## src/rtl/game_ui_pkg.sv

```systemverilog
// Shared constants and state encoding for the game-UI script sequencer and ROM reader.
package game_ui_pkg;

  localparam int GUI_ADDR_WIDTH     = 10;
  localparam int GUI_MAXIMUM_TIMES  = 30;
  localparam int GUI_TIMEOUT_CYCLES = 64;

  localparam logic [2:0] S_IDLE    = 3'd0;
  localparam logic [2:0] S_REQUEST = 3'd1;
  localparam logic [2:0] S_ACK     = 3'd2;
  localparam logic [2:0] S_HOLD    = 3'd3;
  localparam logic [2:0] S_DONE    = 3'd4;

  typedef enum logic [2:0] {
    ST_IDLE    = S_IDLE,
    ST_REQUEST = S_REQUEST,
    ST_ACK     = S_ACK,
    ST_HOLD    = S_HOLD,
    ST_DONE    = S_DONE
  } ui_state_e;

endpackage

```

## src/rtl/game_ui_sequencer_time.sv

```systemverilog
// Saturating game-time counter: clears on script start, counts ticks while enabled.
module game_time_counter
  import game_ui_pkg::*;
#(
  parameter int WIDTH = GUI_MAXIMUM_TIMES
) (
  input  logic             i_clk,
  input  logic             i_reset,
  input  logic             i_clear,
  input  logic             i_enable,
  input  logic             i_tick,
  output logic [WIDTH-1:0] o_count
);

  logic [WIDTH-1:0] r_count;

  // Clear has priority; counting stops at all-ones instead of wrapping.
  always_ff @(posedge i_clk or posedge i_reset) begin
    if (i_reset)
      r_count <= '0;
    else if (i_clear)
      r_count <= '0;
    else if (i_enable && i_tick && (r_count != {WIDTH{1'b1}}))
      r_count <= r_count + 1'b1;
  end

  assign o_count = r_count;

endmodule

```

## src/rtl/game_ui_sequencer.sv

```systemverilog
// Steps the UI ROM reader through a script: request/ack handshake per entry,
// then holds each entry until game time reaches the expiry the reader returned.
module game_ui_sequencer
  import game_ui_pkg::*;
#(
  parameter int ADDR_WIDTH     = GUI_ADDR_WIDTH,
  parameter int MAXIMUM_TIMES  = GUI_MAXIMUM_TIMES,
  parameter int TIMEOUT_CYCLES = GUI_TIMEOUT_CYCLES
) (
  input  logic                     i_clk,
  input  logic                     i_reset,
  input  logic                     i_start,
  input  logic                     i_pause,
  input  logic                     i_time_tick,
  input  logic [ADDR_WIDTH-1:0]    i_start_addr,
  input  logic [ADDR_WIDTH-1:0]    i_end_addr,
  input  logic                     i_update_ui_time,
  input  logic [MAXIMUM_TIMES-1:0] i_next_ui_time,
  output logic [ADDR_WIDTH-1:0]    o_ui_addr,
  output logic                     o_sync_ui_time,
  output logic [MAXIMUM_TIMES-1:0] o_current_time,
  output logic                     o_ui_apply,
  output logic                     o_busy,
  output logic                     o_done,
  output logic                     o_error
);

  localparam int             TCW     = $clog2(TIMEOUT_CYCLES + 1);
  localparam logic [TCW-1:0] TC_LAST = TCW'(TIMEOUT_CYCLES - 1);

  ui_state_e                r_state, w_state_nxt;
  logic [ADDR_WIDTH-1:0]    r_ui_addr;
  logic [MAXIMUM_TIMES-1:0] r_expiry;
  logic [TCW-1:0]           r_tcnt;
  logic                     r_sync, r_apply, r_busy, r_done, r_error;
  logic                     w_load, w_adv, w_latch, w_timeout, w_cnt_en;
  logic [MAXIMUM_TIMES-1:0] w_time;

  // Time only advances while a script runs and nobody is pausing it.
  assign w_cnt_en = r_busy & ~i_pause;

  game_time_counter #(.WIDTH(MAXIMUM_TIMES)) u_time (
    .i_clk    (i_clk),
    .i_reset  (i_reset),
    .i_clear  (w_load),
    .i_enable (w_cnt_en),
    .i_tick   (i_time_tick),
    .o_count  (w_time)
  );

  // State register.
  always_ff @(posedge i_clk or posedge i_reset) begin
    if (i_reset) r_state <= ST_IDLE;
    else         r_state <= w_state_nxt;
  end

  // Next-state and per-transition actions; an update beats a same-cycle timeout,
  // and the expiry compare sees the pre-tick time.
  always_comb begin
    w_state_nxt = r_state;
    w_load      = 1'b0;
    w_adv       = 1'b0;
    w_latch     = 1'b0;
    w_timeout   = 1'b0;
    case (r_state)
      ST_IDLE, ST_DONE: begin
        if (i_start) begin
          w_state_nxt = ST_REQUEST;
          w_load      = 1'b1;
        end
      end
      ST_REQUEST: begin
        if (i_update_ui_time) begin
          w_state_nxt = ST_ACK;
          w_latch     = 1'b1;
        end else if (r_tcnt == TC_LAST) begin
          w_state_nxt = ST_DONE;
          w_timeout   = 1'b1;
        end
      end
      ST_ACK: begin
        if (!i_update_ui_time) w_state_nxt = ST_HOLD;
      end
      ST_HOLD: begin
        if (!i_pause && (w_time >= r_expiry)) begin
          if (r_ui_addr == i_end_addr) begin
            w_state_nxt = ST_DONE;
          end else begin
            w_state_nxt = ST_REQUEST;
            w_adv       = 1'b1;
          end
        end
      end
      default: w_state_nxt = ST_IDLE;
    endcase
  end

  // Registered outputs, address/expiry latches and the handshake timeout counter.
  always_ff @(posedge i_clk or posedge i_reset) begin
    if (i_reset) begin
      r_ui_addr <= '0;
      r_expiry  <= '0;
      r_tcnt    <= '0;
      r_sync    <= 1'b1;
      r_apply   <= 1'b0;
      r_busy    <= 1'b0;
      r_done    <= 1'b0;
      r_error   <= 1'b0;
    end else begin
      r_sync  <= (w_state_nxt != ST_REQUEST);
      r_busy  <= (w_state_nxt == ST_REQUEST) || (w_state_nxt == ST_ACK) ||
                 (w_state_nxt == ST_HOLD);
      r_done  <= (w_state_nxt == ST_DONE);
      r_apply <= w_latch;
      if (w_load)     r_ui_addr <= i_start_addr;
      else if (w_adv) r_ui_addr <= r_ui_addr + 1'b1;
      if (w_latch)    r_expiry <= i_next_ui_time;
      if (w_load)         r_error <= 1'b0;
      else if (w_timeout) r_error <= 1'b1;
      if ((r_state == ST_REQUEST) && (w_state_nxt == ST_REQUEST))
        r_tcnt <= r_tcnt + 1'b1;
      else
        r_tcnt <= '0;
    end
  end

  assign o_ui_addr      = r_ui_addr;
  assign o_sync_ui_time = r_sync;
  assign o_current_time = w_time;
  assign o_ui_apply     = r_apply;
  assign o_busy         = r_busy;
  assign o_done         = r_done;
  assign o_error        = r_error;

endmodule

```

## config.mk

```make
export PLATFORM = ihp-sg13g2
export DESIGN_NAME = game_ui_sequencer
export DESIGN_NICKNAME = d
export VERILOG_FILES = /design/src/rtl/game_ui_pkg.sv /design/src/rtl/game_ui_sequencer_time.sv /design/src/rtl/game_ui_sequencer.sv
export SDC_FILE = /design/constraint.sdc
export NUM_CORES = 1
export LEC_CHECK = 0
export BUFFER_PORTS_ARGS = -buffer_cell sg13g2_buf_2
export CAP_MARGIN = 40
export CORE_MARGIN = 22
export CORE_UTILIZATION = 52
export CTS_BUF_LIST = sg13g2_buf_8
export DETAILED_ROUTE_END_ITERATION = 6
export PLACE_DENSITY = 0.8
export SETUP_SLACK_MARGIN = 0.2
export SLEW_MARGIN = 40
export SYNTH_ARGS = -nofsm -noshare
export SYNTH_HDL_FRONTEND = slang
export SYNTH_SLANG_ARGS = --single-unit
```

## constraint.sdc

```tcl
create_clock -name i_clk -period 2.1 [get_ports i_clk]
set_clock_uncertainty 0.05 [all_clocks]
set_input_delay 0.42 -clock i_clk [delete_from_list [all_inputs] [get_ports i_clk]]
set_output_delay 0.42 -clock i_clk [all_outputs]
set_load 0.01 [all_outputs]
```

==> flow_summary.toml, run 1 <==
[worst_setup_path]
startpoint = "u_time.o_count[16]$_DFFE_PP0P_"
cpPeakStageDelay_ps = 270
r2r_cells = 9
slowest_stage = "dfrbpq_1"
critPathRequiredTime_ps = 2160
path_common_cell = "nand3_1"
r2r_start = "u_time.o_count[16]$_DFFE_PP0P_"
crit_chain = "xnor2_1, nand3_1, nor4_2, nand3_1, a21o_1, and2_1, buf_1, or4_1, nand3_1"
crit_path_end_kind = "flip-flop"
cp-start-kind = "flip-flop"
crit_fanout = 8
crit_type = "reg -> reg"
arrival_ps = 1830

[timing]
rsz0062_at_grt = "true"
finalCritPeriodShare = 0.846
max_slew.worst_pin.slew_ps = 492
setup_viol = 0
maxClockFrequency_ghz = 0.563
hold_violations = 0
drv_slew = 0
layout_min_cycle_time_ps = 1780
slew_headroom = 0.804
drv_fanout = 1
tns_ps = 0

[worst_hold_path]
min_path_type = "reg -> reg"
hp-start = "o_error$_DFFE_PP0P_"
holdPathStages = 2

[clock_network]
path_clk_slew_ps = 30
clockBufferDepth = 2
htreeDepth = 4
cts_buffers = 17
cts_root_buf = "buf_8"
insertion_delay_ps = 230
cts_tree = "done"
clock-sinks = 84
postCtsHoldBufs = 0

[cells_and_area]
num_antenna_cells = 0
nets = 704
stdcell_count = 658
final_cell_area_um2 = 9960
fillCellCount = 803
drive_gt1_frac = 0.198
areaGrowthSynthToFinish_pct = 16.4

[floorplan]
ioPinCount = 101
nWellTaps = 0
dieArea_um2 = 29700
coreArea_um2 = 16000
die_height_um = 172
rows = 33
start_util = 0.536
chipWidth_um = 172

[placed_design]
gp_congestion = 0.525
dp_cells = 625
place_area_um2 = 9450
io_buffers = 100
dpl.hpwl_mm = 13.9

[yosys]
yosys-top-cells-count = "84 x dfrbpq_1, 51 x nor2_1, 37 x nand2_1, 34 x o21ai_1, 33 x nand2b_1"
synth_nets = 575
mappedNetlistArea_um2 = 8560
netlist_instances = 519
synth_top_flop_cell = "dfrbpq_1"
synth.yosys.seq_area_share = 0.481
avgSynthCellArea_um2 = 16.5
yosysWarningCount = 1
synth_seq_cells = 84
ys_top_cells_by_area = "dfrbpq_1 48%, xnor2_1 5.4%, mux2_1 4.9%, nor2_1 4.3%, o21ai_1 3.6%"
synth_area_leader_cell = "dfrbpq_1"
synth_top_area_frac = 0.481
ys_types = 32
synth_most_common_cell = "dfrbpq_1"

[drt]
routed-via-count = 4019
totalWireLength_mm = 17.2
first_pass_iters = 4
ant_nets = 0
drc = 0
vias_per_cell = 6.11
drtIter0Drc = 200
post_drt_wl_per_cell_um = 26.2

[global_route]
antenna_found_initial = 0
grt_remaining_overflow = 0
grt_start_max_net_pins = 17
grt_pass1_wl_mm = 26.4
grt_usage = 0.0794
grt_pass1_vias = 4038

[status]
violations = "max-fanout violations"
status = "finished with violations"

[power_and_ir_drop]
peakVddDrop_uv = 6720
power_w = 0.00499
power.leakage_nw = 437
power_density_nw_per_um2 = 501

[run]
maxCapViolCount = 0
==> area by class of cell <==
cell class | instances | area, µm² | area share
multi-input cells | 377 | 4020 | 0.403
flip-flops and latches | 84 | 4120 | 0.413
clock buffers | 17 | 401 | 0.0402
clock inverters | 12 | 65.3 | 0.00656
repair buffers | 140 | 1210 | 0.121
inverters | 28 | 154 | 0.0155
==> cell families (layout without fill, tap and decap cells) <==
group,after synthesis,after routing,share of synthesized area
AND/OR/NAND/NOR,245,245,0.266
flip-flops,84,84,0.481
AO/OA/AOI/OAI,59,59,0.0691
buffers and inverters,58,197,0.0513
XOR/XNOR,50,50,0.0848
multiplexers,23,23,0.0487
==> stage by stage <==
| step | utilization | hold slack (ps) | worst slack [ps] |
|---|---|---|---|
| after floorplan | - | 222 | 601 |
| after global placement | 0.591 | 225 | 244 |
| after detailed placement | 0.591 | 231 | 205 |
| after CTS | 0.621 | 239 | 268 |
| after global routing | 0.623 | 268 | 198 |
| final | 0.623 | 235 | 324 |
==> metal layers <==
layer,routed length (µm),part of all wire,track usage,vias to the layer above
Metal5,24,0.0014,0,-
Metal1,-,-,-,2093
Metal3,7300,0.42,0.118,108
Metal4,543,0.031,0.000157,5
Metal2,9380,0.54,0.211,1813
==> cells in the final DEF (no fill, tap or decap), types with 17 or more instances in the layout <==
cell,instances
buf_2,102
dfrbpq_1,84
nor2_1,51
inv_1,39
nand2_1,37
buf_1,37
o21ai_1,34
nand2b_1,33
xnor2_1,32
nand3_1,29
mux2_1,23
xor2_1,18
buf_8,17
==> registers in the layout, summed over array words and instances, names as in the netlist <==
signal / cells
r_state: 2
r_expiry: 30
o_busy: 1
u_time.o_count: 30
o_ui_apply: 1
o_ui_addr: 10
o_error: 1
o_done: 1
o_sync_ui_time: 1
r_tcnt: 7
==> final timing paths <==
kind | endpoint | slack (ps)
min in group asynchronous | o_ui_addr[8]$_DFFE_PP0P_ | 420
max in group asynchronous | r_expiry[16]$_DFFE_PP0P_ | 1040
worst min-delay path | o_error$_DFFE_PP0P_ | 240
worst max-delay path | o_ui_addr[8]$_DFFE_PP0P_ | 320
worst min register to register | o_error$_DFFE_PP0P_ | 240
worst max register to register | o_ui_addr[8]$_DFFE_PP0P_ | 320
==> worst max-delay path, delay by kind of cell, from the launching register on <==
kind	cells	cell delay [ps]
AND/OR/NAND/NOR	6	860
AO/OA/AOI/OAI	1	180
buffers and inverters	1	150
XOR/XNOR	1	140
flip-flops	1	270
==> power by group <==
group	internal, W	switching (W)
combinational	0.000521	0.000466
clock	0.000606	0.000423
sequential	0.00271	0.000264
==> timing repair <==
item                                    4_1_cts  5_1_grt
setup buffers                                 0        4
endpoints found under the setup margin        2        8
pin swaps                                     0        2
gates resized for setup                       1        0
Note: power is estimated with default switching activity, not from simulation.
==> run 2, diff against run 1 <==
- clock period: 2.1 -> 1.55 ns (I/O delays scaled with it)
==> flow_summary.toml, run 2 (synthesized netlist as in run 1, its figures left out) <==
[status]
status = "finished with violations"
violations = "max-fanout violations, negative setup slack"

[run]
maxCapViolCount = 0

[drt]
routed-via-count = 4421
post_drt_wl_per_cell_um = 25.6
totalWireLength_mm = 19.4
drtIter0Drc = 206
ant_nets = 0
first_pass_iters = 5
vias_per_cell = 5.85
drc = 0

[clock_network]
cts_tree = "done"
clockBufferDepth = 2
insertion_delay_ps = 230
htreeDepth = 4
path_clk_slew_ps = 30
cts_root_buf = "buf_8"
clock-sinks = 84
cts_buffers = 17

[worst_setup_path]
crit_fanout = 5
arrival_ps = 1690
cp-start-kind = "flip-flop"
crit_path_end_kind = "flip-flop"
crit_type = "reg -> reg"
critPathRequiredTime_ps = 1590

[global_route]
grt_usage = 0.0886
grt_pass1_vias = 4423
antenna_found_initial = 0
grt_pass1_wl_mm = 29.6
grt_remaining_overflow = 0
grt_start_max_net_pins = 17

[power_and_ir_drop]
combPwrFrac = 0.230
peakVddDrop_uv = 8950
internal_power_w = 0.00534
swShare = 0.238
seqPwrFrac = 0.566
power_density_nw_per_um2 = 639
power.leakage_nw = 389
switchingPower_w = 0.00167
clkPwrFrac = 0.204

[timing]
drv_slew = 0
rsz0062_at_grt = "true"
setup_viol = 15
maxClockFrequency_ghz = 0.609
max_slew.worst_pin.slew_ps = 370
finalCritPeriodShare = 1.06
layout_min_cycle_time_ps = 1640
drv_fanout = 1
fin_ws_ps = -91.9
slew_headroom = 0.852
hold_violations = 0

[floorplan]
start_util = 0.536
die_height_um = 172
dieArea_um2 = 29700
rows = 33
ioPinCount = 101
coreArea_um2 = 16000
chipWidth_um = 172
nWellTaps = 0

[cells_and_area]
areaGrowthSynthToFinish_pct = 28.0
num_antenna_cells = 0
stdcell_count = 756
final_cell_mix = "118 x buf_2, 107 x buf_1, 64 x dfrbpq_1, 45 x nor2_1, 42 x inv_1"
nets = 799
drive_gt1_frac = 0.259
fillCellCount = 736
final_common_cell = "buf_2"

[placed_design]
io_buffers = 100
dpl.hpwl_mm = 14.5
dp_cells = 666
gp_congestion = 0.517
pre_cts_ws_ps = -61.4

[worst_hold_path]
min_path_type = "in -> reg"
[run 2: cell count changes in the layout (fill, tap and decap cells not counted), sizes merged]
cell  previous run  this run
buf            157       252
inv             40        43
[run 2: routing by layer]
metal / GRT usage / up-vias / wire length, µm
Metal2: 0.243 / 1961 / 10700
Metal1: - / 2288 / -
Metal5: 0 / - / 2
Metal3: 0.125 / 170 / 7690
Metal4: 0.00157 / 2 / 967
[run 2: repair_timing]
action | CTS | global route
setup buffers | 45 | 13
hold buffers | 0 | 0
pin swaps | 23 | 19
endpoints found under the setup margin | 45 | 52
resized for setup | 33 | 14
[run 2: metrics by stage]
stage | setup TNS (ps) | util | total power [W] | hold WS [ps] | area, µm²
2_1_floorplan | 0 | - | 0.00498 | 222 | 8690
3_3_place_gp | -1.79 | 0.615 | 0.00539 | 233 | 9830
3_5_place_dp | -162 | 0.615 | 0.00548 | 236 | 9830
4_1_cts | -24.2 | 0.675 | 0.00696 | 174 | 10800
5_1_grt | -2720 | 0.686 | 0.00731 | 181 | 11000
6_report | -789 | 0.686 | 0.00701 | 187 | 11000
[run 2: power by group through the flow]
stage	Sequential, W	Clock, W	Combinational (W)
3_3_place_gp	0.00399	0	0.00140
5_1_grt	0.00402	0.00153	0.00177
6_report	0.00397	0.00143	0.00161
4_1_cts	0.00397	0.00144	0.00155
2_1_floorplan	0.00396	0	0.00102
3_5_place_dp	0.00401	0	0.00147
[run 2: critical path, stage by stage, from the launching register on]
cell      delay (ps)
dfrbpq_1         190
xnor2_1          100
nand4_1          190
nor4_2           180
nand3_1          160
a21o_1           180
and2_2           140
buf_4             90
o21ai_1          110
nand4_1          100
[run 2: area by class of cell]
class | count | area [µm²] | area share
flip-flops and latches | 84 | 4150 | 0.379
inverters | 28 | 154 | 0.0141
clock buffers | 17 | 401 | 0.0366
multi-input cells | 377 | 4120 | 0.376
clock inverters | 15 | 81.6 | 0.00745
repair buffers | 235 | 2060 | 0.188
[run 2: path summary, 6_finish.rpt]
kind | from | endpoint | slack [ps] | cells past startpoint
hold reg to reg | o_error$_DFFE_PP0P_ | o_error$_DFFE_PP0P_ | 240 | 2
hold / removal | i_next_ui_time[23] | r_expiry[23]$_DFFE_PP0P_ | 190 | 3
setup reg to reg | r_expiry[20]$_DFFE_PP0P_ | o_ui_addr[9]$_DFFE_PP0P_ | -90 | 9
min in group asynchronous | i_reset | r_tcnt[2]$_DFF_PP0_ | 290 | 2
setup / recovery | r_expiry[20]$_DFFE_PP0P_ | o_ui_addr[9]$_DFFE_PP0P_ | -90 | 9
max in group asynchronous | i_reset | r_expiry[16]$_DFFE_PP0P_ | 690 | 4
